**src/rtl/imem_dmem_arbiter.sv**
```systemverilog
// Arbiter sharing one single-port memory between instruction fetch and data access.
// Data wins ties; every access is bounded by a watchdog that completes it with zero data.
module imem_dmem_arbiter #(
    parameter int TIMEOUT = 16,
    parameter int CNT_W   = 8
) (
    input  logic        clk,
    input  logic        rst,
    input  logic        ice,
    input  logic [31:0] iaddr,
    output logic [31:0] inst,
    input  logic        dce,
    input  logic [31:0] daddr,
    input  logic [3:0]  dwe,
    input  logic [31:0] dwdata,
    output logic [31:0] drdata,
    output logic        mem_ce,
    output logic [31:0] mem_addr,
    output logic [3:0]  mem_we,
    output logic [31:0] mem_wdata,
    input  logic [31:0] mem_rdata,
    input  logic        mem_ready,
    output logic        stallreq_if,
    output logic        stallreq_mem,
    output logic        err
);

    typedef enum logic [1:0] {
        IDLE   = 2'd0,
        I_BUSY = 2'd1,
        D_BUSY = 2'd2
    } state_t;

    localparam logic [CNT_W-1:0] CNT_LAST = CNT_W'(TIMEOUT - 1);

    state_t           state;
    state_t           next_state;
    logic [CNT_W-1:0] cnt;
    logic [31:0]      inst_q;
    logic [31:0]      drdata_q;
    logic             busy;
    logic             timeout;
    logic             done;
    logic             i_done;
    logic             d_done;

    assign busy    = (state != IDLE);
    assign timeout = busy && (cnt == CNT_LAST) && !mem_ready;
    assign done    = mem_ready || timeout;
    assign i_done  = (state == I_BUSY) && done;
    assign d_done  = (state == D_BUSY) && done;

    always_ff @(posedge clk or posedge rst) begin
        if (rst) begin
            state <= IDLE;
        end else begin
            state <= next_state;
        end
    end

    always_comb begin
        next_state = state;
        case (state)
            IDLE: begin
                if (dce) begin
                    next_state = D_BUSY;
                end else if (ice) begin
                    next_state = I_BUSY;
                end
            end
            I_BUSY, D_BUSY: begin
                if (done) begin
                    next_state = IDLE;
                end
            end
            default: next_state = IDLE;
        endcase
    end

    // Memory-side request registers stay frozen for the whole busy period.
    always_ff @(posedge clk or posedge rst) begin
        if (rst) begin
            mem_ce    <= 1'b0;
            mem_addr  <= 32'd0;
            mem_we    <= 4'd0;
            mem_wdata <= 32'd0;
        end else begin
            mem_ce <= (next_state != IDLE);
            if (state == IDLE) begin
                if (dce) begin
                    mem_addr  <= daddr;
                    mem_we    <= dwe;
                    mem_wdata <= dwdata;
                end else if (ice) begin
                    mem_addr <= iaddr;
                    mem_we   <= 4'd0;
                end
            end
        end
    end

    always_ff @(posedge clk or posedge rst) begin
        if (rst) begin
            cnt <= '0;
            err <= 1'b0;
        end else begin
            if (!busy) begin
                cnt <= '0;
            end else if (!mem_ready) begin
                cnt <= cnt + 1'b1;
            end
            if (timeout) begin
                err <= 1'b1;
            end
        end
    end

    // A timed-out read returns zero rather than whatever is on the bus.
    always_ff @(posedge clk or posedge rst) begin
        if (rst) begin
            inst_q   <= 32'd0;
            drdata_q <= 32'd0;
        end else begin
            if (i_done) begin
                inst_q <= mem_ready ? mem_rdata : 32'd0;
            end
            if (d_done && (mem_we == 4'd0)) begin
                drdata_q <= mem_ready ? mem_rdata : 32'd0;
            end
        end
    end

    assign inst   = ((state == I_BUSY) && mem_ready) ? mem_rdata : inst_q;
    assign drdata = ((state == D_BUSY) && mem_ready) ? mem_rdata : drdata_q;

    assign stallreq_if  = ice && !i_done;
    assign stallreq_mem = dce && !d_done;

endmodule

```
**config.mk**
```make
export PLATFORM = ihp-sg13g2
export DESIGN_NAME = imem_dmem_arbiter
export DESIGN_NICKNAME = d
export VERILOG_FILES = /design/src/rtl/imem_dmem_arbiter.sv
export SDC_FILE = /design/constraint.sdc
export NUM_CORES = 1
export LEC_CHECK = 0
export BUFFER_PORTS_ARGS = -buffer_cell sg13g2_buf_1
export CAP_MARGIN = 10
export CORE_AREA = 18 18 175 178
export CTS_CLUSTER_SIZE = 6
export DETAILED_ROUTE_END_ITERATION = 16
export DIE_AREA = 0 0 193 196
export PLACE_DENSITY = 0.81
export SYNTH_ARGS = -nofsm -noshare
export SYNTH_HDL_FRONTEND = slang
export SYNTH_SLANG_ARGS = --single-unit
```
**constraint.sdc**
```tcl
create_clock -name clk -period 3.1 [get_ports clk]
set_input_delay 0 -clock clk [delete_from_list [all_inputs] [get_ports clk]]
set_output_delay 0 -clock clk [all_outputs]
set_load 0.005 [all_outputs]
```
## After elaboration in Yosys (flattened, before gate mapping)

Cells that the tools add are included.

- Bits in registers: 144
- Output and inout bits: 136
- Logic and storage cells: 48

- Add/subtract/negate cells: 1
- Equal/unequal tests: 4
- Mux-type cells: 13
- Reduce and logical (&&, ||, !) cells: 21

Operators by type and width:

| kind | number |
|---|---|
| $mux W32 | 5 |
| $mux W8 | 2 |
| $logic_and A1 B1 Y1 | 9 |
| $add A8 B1 Y8 const B | 1 |
| $eq A8 B4 Y1 const B | 1 |
| $mux W4 | 2 |
| $mux W2 | 3 |
| $reduce_bool A2 Y1 | 3 |
| $logic_not A4 Y1 | 1 |
| $pmux W2 S2 | 1 |
| $reduce_and A2 Y1 | 2 |
| $logic_not A1 Y1 | 3 |
| $eq A2 B1 Y1 const B | 1 |
| $eq A2 B2 Y1 const B | 1 |
| $logic_not A2 Y1 | 1 |
| $ne A2 B2 Y1 const B | 1 |
| $reduce_or A2 Y1 | 1 |
| $logic_or A1 B1 Y1 | 1 |

## Depth between registers and ports, before layout

Gate-level depths: netlist (run 1).

- Depth after elaboration: 7
- Mapped depth: 8
- Mapped depth without buffers: 5

## Worst setup path before layout (run 1)

No wires, ideal clock.

- Kind: register -> register
- Start: register cnt[2]
- End: register drdata_q[0]
- Library setup time: 122 ps
- Data arrival time: 1,219 ps
- Data required time: 2,978 ps
- Slack: 1,760 ps
- Stages on the path, launching flop included: 7
- Buffers on the path: 1
- Period minus slack after synthesis: 1,340 ps
- Cells stage by stage: dfrbpq_1 > inv_4 > nor4_2 > a21oi_2 > nor3_2 > buf_8 > mux2_1

- Longest elaborated chain between the ends: 6

Ends and longest elaborated chain:

| item | line | RTL |
|---|---|---|
| from (decl) | 38 | `logic [CNT_W-1:0] cnt;` |
| from (signal assigned) | 110 | `cnt <= cnt + 1'b1;` |
| $eq A8 B4 Y1 | 48 | `assign timeout = busy && (cnt == CNT_LAST) && !mem_ready;` |
| $logic_and A1 B1 Y1 (2 in series) | 48 |  |
| $logic_or A1 B1 Y1 | 49 | `assign done = mem_ready \|\| timeout;` |
| $logic_and A1 B1 Y1 | 51 | `assign d_done = (state == D_BUSY) && done;` |
| $logic_and A1 B1 Y1 | 127 | `if (d_done && (mem_we == 4'd0)) begin` |
| to (signal assigned) | 128 | `drdata_q <= mem_ready ? mem_rdata : 32'd0;` |
| to (decl) | 40 | `logic [31:0] drdata_q;` |

No other way between the ends.
A chain may end at the register's enable or synchronous reset.

## Final worst setup path (run 1)

- Start: register cnt[2]
- End: register drdata_q[9]

Same word-level chain as after synthesis.

==> reports/results.txt, run 1 <==
outcome: finished, violations left
violated checks: fanout limit
Post-Route Hold Slack: 0.1902 ns
Total Routing Usage GR: 0.1236
num ports: 273
grt ovf: 0
max-fanout violation count: 1
H-tree lvl count: 5
number of global-route vias before repair: 7051
post-synth top area cell: dfrbpq_1
cell depth of the worst flop-to-flop path: 7
Clk pwr share: 0.283
Max Transition Viols Final: 0
Final Wtd Congestion: 0.6172
share of synthesized cell area in and, or, nand and nor gates: 0.1179
Min-Delay Path Class: in -> reg
maximum count of clock buffers along a single path: 3
RSZ-0062 raised after global routing: false
area of the mapped netlist: 12300 um2
nets in the synthesized netlist: 743
CP endpoint kind: register
post-layout total power: 7846 uW
highest ir drop seen on vdd: 6.616 mV
Avg Vias per Cell: 5.925
fraction of the core area covered by cells at the end of the flow: 0.7361
setup ws final: 1.247 ns
min-delay src: dwdata[17]
die boundary width: 193 um
Required @ worst endpoint: 3.34 ns
ant diodes: 0
peak clock frequency supported by timing: 539.7 MHz
endpoint of the worst register-to-register path: drdata_q[9]$_DFFE_PP0P_
endpoint with the worst hold slack: mem_wdata[17]$_DFFE_PP0P_
core area: 24840 um2
max-cap violation count: 0
combined flip-flop and latch cell area: 7054 um2
Clock Sink Count: 144
clock slew at the register clock pins of the worst setup and hold paths: 0.03 ns
top_reg_cell synth: dfrbpq_1
inserted tap cell count: 0
share of the clock period used by the worst path: 0.5977
area used by multi-input combinational logic: 4808 um2
total setup buffers inserted after CTS: 0
most used standard cells in the synthesized netlist: 144 x dfrbpq_1, 94 x mux2_1, 67 x and2_1, 65 x a21o_1, 64 x a21oi_1
average wire length per cell after detail routing: 31.59 um
nets: 1236
Reg power frac: 0.496
Hold-fix buffers, CTS: 137
dominant combinational cell family by area after synthesis: multiplexers
Switch Pwr: 1763 uW
Die Area: 37830 um2
part of the power in combinational logic: 0.222
min Tclk post-route: 1.853 ns
Chip Height: 196 um
slew at the pin closest to its max-slew limit: 0.3041 ns
Synth top area share: 0.5736
via count: 6595
number of optimization iterations in the first detailed-route pass: 5
clock tree from TritonCTS: built
ranking of synthesized cells by area: dfrbpq_1 57%, mux2_1 14%, a21o_1 6.7%, and2_1 4.9%, a21oi_1 4.7%
fraction of synthesized cell area in xor and xnor cells: 0.008262
synthesized area divided by synthesized cell count: 20.29 um2
number of hold violations in the final report: 0
clock latency at the later pin of the worst-skew pair: 0.37 ns
Static Leak: 0.6078 uW
placement row count: 42
antenna violations before repair: 0
largest net degree at the start of global routing: 17
Post-DP HPWL: 21960 um
post-detailed-route DRC marker count: 0
launching element type of the critical path: register
wirelength, routed: 35160 um
Root Buffer Master: buf_8
growth of design area from synthesis to finish: 48.69%
Antenna Nets Post-Route: 0
Slew headroom: 0.8787
count of state elements after synthesis: 144
# fillers: 901
wire length of the first global-routing pass: 52850 um
kind of critical path: reg -> reg
cell with the most instances after synthesis: dfrbpq_1
Register-to-Register Setup Slack: 1.25 ns
Yosys cell types: 30
internal power: 6082 uW
largest fanout on the critical path: 7
share of synthesized area occupied by flip-flops and latches: 0.5736
number of stages on the worst hold path: 3
count of yosys warnings during synthesis: 1
DRC marker count from the first detailed-route iteration: 506
input/output buffers: 272
Finish-stage setup viols: 0
pre-CTS setup slack: 1.258 ns
Post-Syn Instances: 606
starting density of the core: 0.4950
Sw Ratio: 0.2247
reg-to-reg critical path startpoint: cnt[2]$_DFFE_PP0P_
post-synthesis compound-gate area fraction: 0.1229
arrival time at the worst endpoint: 2.09 ns
power density over the cells: 429.1 nW/um2
Setup Total Neg Slack: 0 ns
largest clock skew in the final design: 0.01205 ns
fraction of layout instances using a drive strength above 1: 0.05121
cts bufs inserted: 49
post-CTS resize count: 0
portion of netlist area occupied by mux cells: 0.1419
[how the worst max path moves through the flow]
stage                        from                       to
2_1_floorplan                 rst       cnt[0]$_DFFE_PP0P_
3_3_place_gp   cnt[2]$_DFFE_PP0P_  drdata_q[5]$_DFFE_PP0P_
3_5_place_dp   cnt[2]$_DFFE_PP0P_  drdata_q[9]$_DFFE_PP0P_
4_1_cts        cnt[2]$_DFFE_PP0P_  drdata_q[9]$_DFFE_PP0P_
5_1_grt        cnt[2]$_DFFE_PP0P_  drdata_q[8]$_DFFE_PP0P_
6_report       cnt[2]$_DFFE_PP0P_  drdata_q[9]$_DFFE_PP0P_
[power groups by stage]
stage          Sequential (uW)  Clock [uW]  Combinational (uW)
6_report                  3890        2220                1740
5_1_grt                   3940        2320                1890
4_1_cts                   3860        2220                1660
3_5_place_dp              3860           0                1540
3_3_place_gp              3840           0                1510
2_1_floorplan             3810           0                 874
[worst max-delay path: stages (launching register included)]
cell,delay [ns]
dfrbpq_1,0.23
inv_4,0.04
nor4_2,0.29
a21oi_2,0.22
nor3_2,0.29
buf_1,0.21
buf_1,0.24
mux2_1,0.21
[through the flow]
stage | std cells | cell area (um2)
after floorplan | 606 | 12300
after global placement | 911 | 14460
after detailed placement | 911 | 14460
after CTS | 1113 | 18290
after global routing | 1113 | 18290
final | 1113 | 18290
[flip-flops by register name, indices dropped and copies added (netlist names)]
name       cells
mem_wdata     32
drdata_q      32
state          2
inst_q        32
mem_we         4
mem_addr      32
mem_ce         1
cnt            8
err            1
[kinds of logic (layout without fill, tap and decap cells)]
kind of cell / Yosys count / in the layout
and+or+nand+nor: 166 / 166
AOI/OAI and AO/OA: 139 / 139
muxes: 96 / 96
buffers and inverters: 54 / 561
DFF: 144 / 144
xor gates and xnor gates: 7 / 7
[area by class of cell]
cell class	count	share of cell area
Clock buffer	49	0.08226
Sequential cell	144	0.3858
Clock inverter	16	0.004763
Multi-Input combinational cell	408	0.2629
Inverter	10	0.003374
Timing Repair Buffer	486	0.2609
[per-layer routing]
metal | track usage | routed length, um | vias to the layer above
Metal5 | 0 | 5 | -
Metal4 | 0.008655 | 1724 | 2
Metal3 | 0.1941 | 15490 | 245
Metal2 | 0.3027 | 17940 | 3153
Metal1 | - | - | 3195
[cells in the final DEF (no fill, tap or decap), drive strengths merged, types with 2 or more instances in the layout]
cell type	n
mux2	96
nand2	7
nor3	2
dlygate4sd3	137
buf	398
a21o	65
nor2	44
inv	26
a22oi	5
and2	67
nor2b	37
o21ai	4
nand2b	3
a21oi	65
xor2	3
dfrbpq	144
xnor2	4
nor4	2
Power figures use the tool's default switching activity.
==> inputs of run 2 (changes only) <==
ABC_AREA = 1   (was unset)
CORE_AREA = 18 18 186 189   (was 18 18 175 178)
DIE_AREA = 0 0 204 207   (was 0 0 193 196)
PLACE_DENSITY = 0.77   (was 0.81)
clock period = 1.6 ns   (was 3.1 ns; I/O delays follow)
==> run 2 against run 1 <==
The run still ends with fanout limit unresolved; routed wire length grew 8.9%; critical path depth stayed put; sequential share of layout area is 0.84 points lower; sequential power up 95%; count of clock-buffer cells in the layout unchanged; hold slack lost 0.11 ns; largest power group unchanged.
==> reports/results.txt, run 2 <==
outcome: finished, violations left
violated checks: fanout limit
Max Transition Viols Final: 0 (unchanged)
Yosys cell types: 23 (-23%)
Finish-stage setup viols: 0 (unchanged)
area of all placed cells without fillers: 18690 um2 (+2.2%)
nets in the synthesized netlist: 893 (+20%)
Slew headroom: 0.8478 (-0.03096)
growth of design area from synthesis to finish: 46.94%
slew at the pin closest to its max-slew limit: 0.3817 ns (+0.07763 ns)
leading cell types in the layout, fill and taps excluded: 356 x buf_1, 176 x nand2_1, 144 x dfrbpq_1, 135 x dlygate4sd3_1, 134 x o21ai_1
post-synth top area cell: dfrbpq_1
Antenna Nets Post-Route: 0 (unchanged)
wirelength, routed: 38280 um (+8.9%)
Metal4 routed WL: 1548 um (-10%)
antenna violations before repair: 0 (unchanged)
Clock Sink Count: 144 (unchanged)
placed cell count: 1076 (+18%)
largest net degree at the start of global routing: 17 (unchanged)
share of synthesized area occupied by flip-flops and latches: 0.5546 (-0.01907)
clock latency at the later pin of the worst-skew pair: 0.37 ns (about the same)
Synth top area share: 0.5546 (-0.01907)
uppermost layer routed: Metal4
Min-Delay Path Class: in -> async
input/output buffers: 272 (unchanged)
top_reg_cell synth: dfrbpq_1
count of state elements after synthesis: 144 (unchanged)
Metal3 wire length: 17980 um (+16%)
power density over the cells: 835.1 nW/um2 (+95%)
leading cell type in the layout, fill and taps excluded: buf_1
Metal2 layer wirelength in the final routing: 18750 um (+4.5%)
dominant combinational cell family by area after synthesis: simple AND/OR/NAND/NOR gates
Post-Syn Instances: 756 (+25%)
clock slew at the register clock pins of the worst setup and hold paths: 0.03 ns (about the same)
CP endpoint kind: output port
arrival time at the worst endpoint: 1.45 ns (-0.64 ns)
total setup buffers inserted after CTS: 0 (unchanged)
Setup Total Neg Slack: 0 ns (unchanged)
fraction of synthesized cell area in xor and xnor cells: 0 (-0.008262)
wire length of the first global-routing pass: 57450 um (+8.7%)
library cell appearing most often on the critical path: buf_1
grt ovf: 0 (unchanged)
fin cells: 1276 (+15%)
maximum count of clock buffers along a single path: 3 (unchanged)
max-fanout violation count: 1 (unchanged)
H-tree lvl count: 5 (unchanged)
via count: 7353 (+11%)
ant diodes: 0 (unchanged)
min Tclk post-route: 1.454 ns
area of the mapped netlist: 12720 um2 (+3.4%)
count of yosys warnings during synthesis: 1 (unchanged)
delay of the slowest cell on the worst path: 0.20 ns (-0.09 ns)
clock tree from TritonCTS: built
peak clock frequency supported by timing: 687.9 MHz
launching element type of the critical path: register
largest fanout on the critical path: 7 (unchanged)
fraction of the core area covered by cells at the end of the flow: 0.6560 (-0.08008)
average wire length per cell after detail routing: 30.00 um (-5.0%)
fraction of layout instances using a drive strength above 1: 0.05956 (+0.008348)
highest ir drop seen on vdd: 13.26 mV (+100%)
share of synthesized cell area in and, or, nand and nor gates: 0.1781 (+0.06027)
reg-to-reg critical path startpoint: cnt[1]$_DFFE_PP0P_
num ports: 273 (unchanged)
Required @ worst endpoint: 1.60 ns (-1.74 ns)
core area: 28500 um2 (+15%)
DRC marker count from the first detailed-route iteration: 442 (-13%)
inserted tap cell count: 0 (unchanged)
Total Routing Usage GR: 0.1211 (-0.002560)
post-synthesis compound-gate area fraction: 0.09699 (-0.02589)
cts bufs inserted: 49 (unchanged)
Root Buffer Master: buf_8
cell with the most instances after synthesis: nand2_1
Register-to-Register Setup Slack: 0.22 ns (-1.03 ns)
most used standard cells in the synthesized netlist: 176 x nand2_1, 144 x dfrbpq_1, 134 x o21ai_1, 79 x inv_1, 63 x mux2_1
die boundary width: 204 um (+5.7%)
synthesized area divided by synthesized cell count: 16.83 um2 (-17%)
ranking of synthesized cells by area: dfrbpq_1 55%, nand2_1 10%, o21ai_1 9.6%, mux2_1 9.0%, inv_1 3.4%
nets: 1399 (+13%)
starting density of the core: 0.4464 (-0.04862)
number of global-route vias before repair: 7739 (+9.8%)
Avg Vias per Cell: 5.763 (-2.7%)
RSZ-0062 raised after global routing: false
portion of netlist area occupied by mux cells: 0.08986 (-0.05207)
cell depth of the worst flop-to-flop path: 9 (+2)
slowest library cell on the worst path: buf_1
Post-DP HPWL: 24910 um (+13%)
Static Leak: 0.7869 uW (+29%)
post-detailed-route DRC marker count: 0 (unchanged)
Final Wtd Congestion: 0.6348 (+2.9%)
number of hold violations in the final report: 0 (unchanged)
share of the clock period used by the worst path: 0.9086
number of optimization iterations in the first detailed-route pass: 5 (unchanged)
largest clock skew in the final design: 0.009524 ns (-0.002526 ns)
cell area after placement: 14880 um2 (+2.9%)
placement row count: 45 (+7.1%)
Die Area: 42230 um2 (+12%)
Chip Height: 207 um (+5.6%)
kind of critical path: reg -> out
ordered cell list for the critical path: inv_1 > nand2_1 > nor2_2 > buf_1 > buf_1 > o21ai_1 > buf_1
max-cap violation count: 0 (unchanged)
endpoint of the worst register-to-register path: drdata_q[9]$_DFFE_PP0P_
run 2: changes by cell type after synthesis, moves of 62 or more:
cell,before,now
inv_1,8,79
o21ai_1,4,134
a21o_1,65,0
a21oi_1,64,2
nand2_1,6,176
and2_1,67,1
run 2: final cells by class:
type / count / area (um2)
clock buffer: 49 / 1504
clock inverter: 16 / 87.09
fill: 1281 / 9803
inverter: 82 / 459.0
multi-input combinational: 479 / 4647
sequential: 144 / 7054
timing repair buffer: 506 / 4941
run 2: how the worst max path moves through the flow:
stage	from	to	slack (ns)	cells past startpoint
detailed placement	cnt[1]$_DFFE_PP0P_	drdata_q[16]$_DFFE_PP0P_	0.24	9
global route	state[1]$_DFF_PP0_	inst[25]	0.0006	7
CTS	state[1]$_DFF_PP0_	inst[18]	0.05	8
global placement	mem_we[2]$_DFFE_PP0P_	drdata_q[26]$_DFFE_PP0P_	0.29	5
finish	state[1]$_DFF_PP0_	inst[25]	0.15	7
floorplan	rst	cnt[0]$_DFFE_PP0P_	0.14	1
run 2: what timing repair did:
action                                 CTS  global route
gates resized for setup                  0             6
endpoints found under the hold margin  139             0
hold buffers                           135             0
setup endpoints to repair                0            20
run 2: critical path: cells and delay by family (launching register included):
kind / cells / cell delay, ns
AOI/OAI and AO/OA: 1 / 0.12
and+or+nand+nor: 2 / 0.29
DFF: 1 / 0.18
buffers and inverters: 4 / 0.49
run 2: kinds of logic after synthesis:
kind of cell / Yosys count
AND/OR/NAND/NOR: 280
flip-flops: 144
AO/OA/AOI/OAI: 136
buffers and inverters: 133
multiplexers: 63
run 2: power breakdown:
part	switching, uW	internal [uW]
Clock	1320	2990
Combinational	1950	1750
Sequential	566	7020
run 2: stage by stage:
stage	power, uW	setup WS (ns)	hold WS (ns)
finish	15610	0.1463	0.08217
global route	16320	0.0005573	0.07200
CTS	15430	0.04650	0.04439
detailed placement	10880	0.2402	0.1756
global placement	10790	0.2870	0.1728
floorplan	9315	0.1379	0.06742
run 2: routing by layer:
metal | vias to the layer above | track usage
Metal5 | - | 0
Metal1 | 3607 | -
Metal2 | 3488 | 0.2942
Metal3 | 258 | 0.1947
Metal4 | 0 | 0.008289
==> inputs of run 3 (changes only) <==
clock period = 1.2 ns   (was 1.6 ns; I/O delays follow)
==> run 3 against run 2 <==
The run ends with fanout limit, setup timing unresolved; final area up 4.6%; combinational power up 47%; setup slack worse by 0.15 ns; count of clock-buffer cells in the layout unchanged; sequential power up 34%; core utilization up 3.0 points; final cell count up 2.8%; non-clock buffer count up 36; routed wire length up 3.6%; register-to-register slack worse by 0.21 ns; sequential share of layout area down 1.6 points; clock power up 34%.
==> reports/results.txt, run 3 (synthesis gave the netlist of run 2 again) <==
outcome: finished, violations left
violated checks: fanout limit, setup timing
RSZ-0062 raised after global routing: true
average wire length per cell after detail routing: 30.23 um (+0.77%)
Die Area: 42230 um2 (unchanged)
min Tclk post-route: 1.203 ns
slowest library cell on the worst path: dfrbpq_2
largest clock skew in the final design: 0.007633 ns (-0.001892 ns)
core area: 28500 um2 (unchanged)
number of stages on the worst hold path: 6
Min-Delay Path Class: in -> reg
area of all placed cells without fillers: 19550 um2 (+4.6%)
inserted tap cell count: 0 (unchanged)
Antenna Nets Post-Route: 0 (unchanged)
clock slew at the register clock pins of the worst setup and hold paths: 0.03 ns (about the same)
peak clock frequency supported by timing: 831.3 MHz
power density over the cells: 1095 nW/um2 (+31%)
max-fanout violation count: 1 (unchanged)
leading cell types in the layout, fill and taps excluded: 327 x buf_1, 161 x nand2_1, 139 x dfrbpq_1, 134 x o21ai_1, 133 x dlygate4sd3_1
slew at the pin closest to its max-slew limit: 0.2583 ns (-0.1234 ns)
placement row count: 45 (unchanged)
largest net degree at the start of global routing: 17 (unchanged)
Finish-stage setup viols: 2 (+2)
post-layout total power: 21400 uW (+37%)
number of optimization iterations in the first detailed-route pass: 5 (unchanged)
cts bufs inserted: 49 (unchanged)
num ports: 273 (unchanged)
antenna violations before repair: 0 (unchanged)
DRC marker count from the first detailed-route iteration: 414 (-6.3%)
Required @ worst endpoint: 1.20 ns (-0.40 ns)
wire length of the first global-routing pass: 57510 um (+0.10%)
launching element type of the critical path: register
number of global-route vias before repair: 7790 (+0.66%)
reg-to-reg critical path startpoint: cnt[7]$_DFFE_PP0P_
H-tree lvl count: 5 (unchanged)
highest ir drop seen on vdd: 14.13 mV (+6.5%)
Post-Route Hold Slack: 0.02128 ns (-0.06090 ns)
ant diodes: 0 (unchanged)
via count: 7632 (+3.8%)
grt ovf: 0 (unchanged)
Post-DP HPWL: 24850 um (-0.25%)
kind of critical path: reg -> out
die boundary width: 204 um (unchanged)
maximum count of clock buffers along a single path: 3 (unchanged)
max-cap violation count: 0 (unchanged)
arrival time at the worst endpoint: 1.20 ns (-0.25 ns)
Final Wtd Congestion: 0.6348 (unchanged)
Slew headroom: 0.8970 (+0.04923)
ordered cell list for the critical path: inv_2 > nor2_2 > nand2_2 > buf_8 > buf_4 > mux2_1 > buf_2
starting density of the core: 0.4464 (unchanged)
post-detailed-route DRC marker count: 0 (unchanged)
Total Routing Usage GR: 0.1211 (about the same)
clock tree from TritonCTS: built
Clock Sink Count: 144 (unchanged)
clock latency at the later pin of the worst-skew pair: 0.37 ns (about the same)
end point of the critical path: drdata[18]
number of hold violations in the final report: 0 (unchanged)
pre-CTS setup slack: 0.04852 ns (-0.1917 ns)
delay of the slowest cell on the worst path: 0.19 ns (about the same)
input/output buffers: 272 (unchanged)
nets: 1435 (+2.6%)
min-delay src: mem_ready
setup ws final: -0.002899 ns (-0.1492 ns)
cell depth of the worst flop-to-flop path: 12 (+3)
Chip Height: 207 um (unchanged)
fraction of layout instances using a drive strength above 1: 0.1303 (+0.07077)
Register-to-Register Setup Slack: 0.01 ns (-0.21 ns)
Avg Vias per Cell: 5.817 (+0.95%)
cell area after placement: 15100 um2 (+1.4%)
CP endpoint kind: output port
Static Leak: 0.7664 uW (-2.6%)
leading cell type in the layout, fill and taps excluded: buf_1
endpoint of the worst register-to-register path: drdata_q[7]$_DFFE_PP0P_
largest fanout on the critical path: 7 (unchanged)
Max Transition Viols Final: 0 (unchanged)
share of the clock period used by the worst path: 1.002
Root Buffer Master: buf_8
fraction of the core area covered by cells at the end of the flow: 0.6860 (+0.02999)
growth of design area from synthesis to finish: 53.66%
startpoint of the most critical setup path: state[1]$_DFF_PP0_
wirelength, routed: 39660 um (+3.6%)
-- run 3: metrics by stage --
stage | TNS, ns | std cells
2_1_floorplan | 0 | 756
6_report | -0.003445 | 1312
4_1_cts | -0.03979 | 1307
3_3_place_gp | 0 | 1097
5_1_grt | -3.991 | 1312
3_5_place_dp | 0 | 1098
-- run 3: worst min path at each step --
stage,endpoint,slack [ns]
after floorplan,stallreq_if,0.07
after CTS,inst_q[31]$_DFFE_PP0P_,0.002
after global placement,mem_we[3]$_DFFE_PP0P_,0.17
final,inst_q[31]$_DFFE_PP0P_,0.02
after global routing,mem_wdata[9]$_DFFE_PP0P_,0.02
after detailed placement,mem_we[1]$_DFFE_PP0P_,0.18
-- run 3: critical path: cells and delay by family, from the launching register on --
kind	cells	cell delay, ns
muxes	1	0.16
buffers and inverters	4	0.34
and+or+nand+nor	2	0.16
DFF	1	0.19
-- run 3: routing by layer --
| metal | part of all wire | wire length, um | track usage | up-vias |
|---|---|---|---|---|
| Metal1 | - | - | - | 3682 |
| Metal2 | 0.49 | 19510 | 0.2954 | 3595 |
| Metal3 | 0.46 | 18210 | 0.1981 | 349 |
| Metal4 | 0.048 | 1910 | 0.002799 | 6 |
| Metal5 | 0.00073 | 29 | 0 | - |
-- run 3: power by group --
group	internal [uW]	switching [uW]
clock network	3990	1790
registers	9370	792
logic	2710	2740
total	16100	5330
-- run 3: final cells by class --
| type | instances | area, um2 |
|---|---|---|
| Clock buffer | 49 | 1504 |
| Timing Repair Buffer | 542 | 5695 |
| Multi-Input combinational cell | 479 | 4728 |
| Clock inverter | 16 | 87.09 |
| Inverter | 82 | 468.1 |
| Fill cell | 1181 | 8949 |
| Sequential cell | 144 | 7063 |
-- run 3: repair_timing --
| item | CTS | global route |
|---|---|---|
| pin swaps | 5 | 4 |
| hold buffers | 133 | 0 |
| setup buffers | 12 | 5 |
| resized for setup | 48 | 75 |
| setup endpoints to repair | 63 | 119 |
| hold endpoints to repair | 133 | 0 |
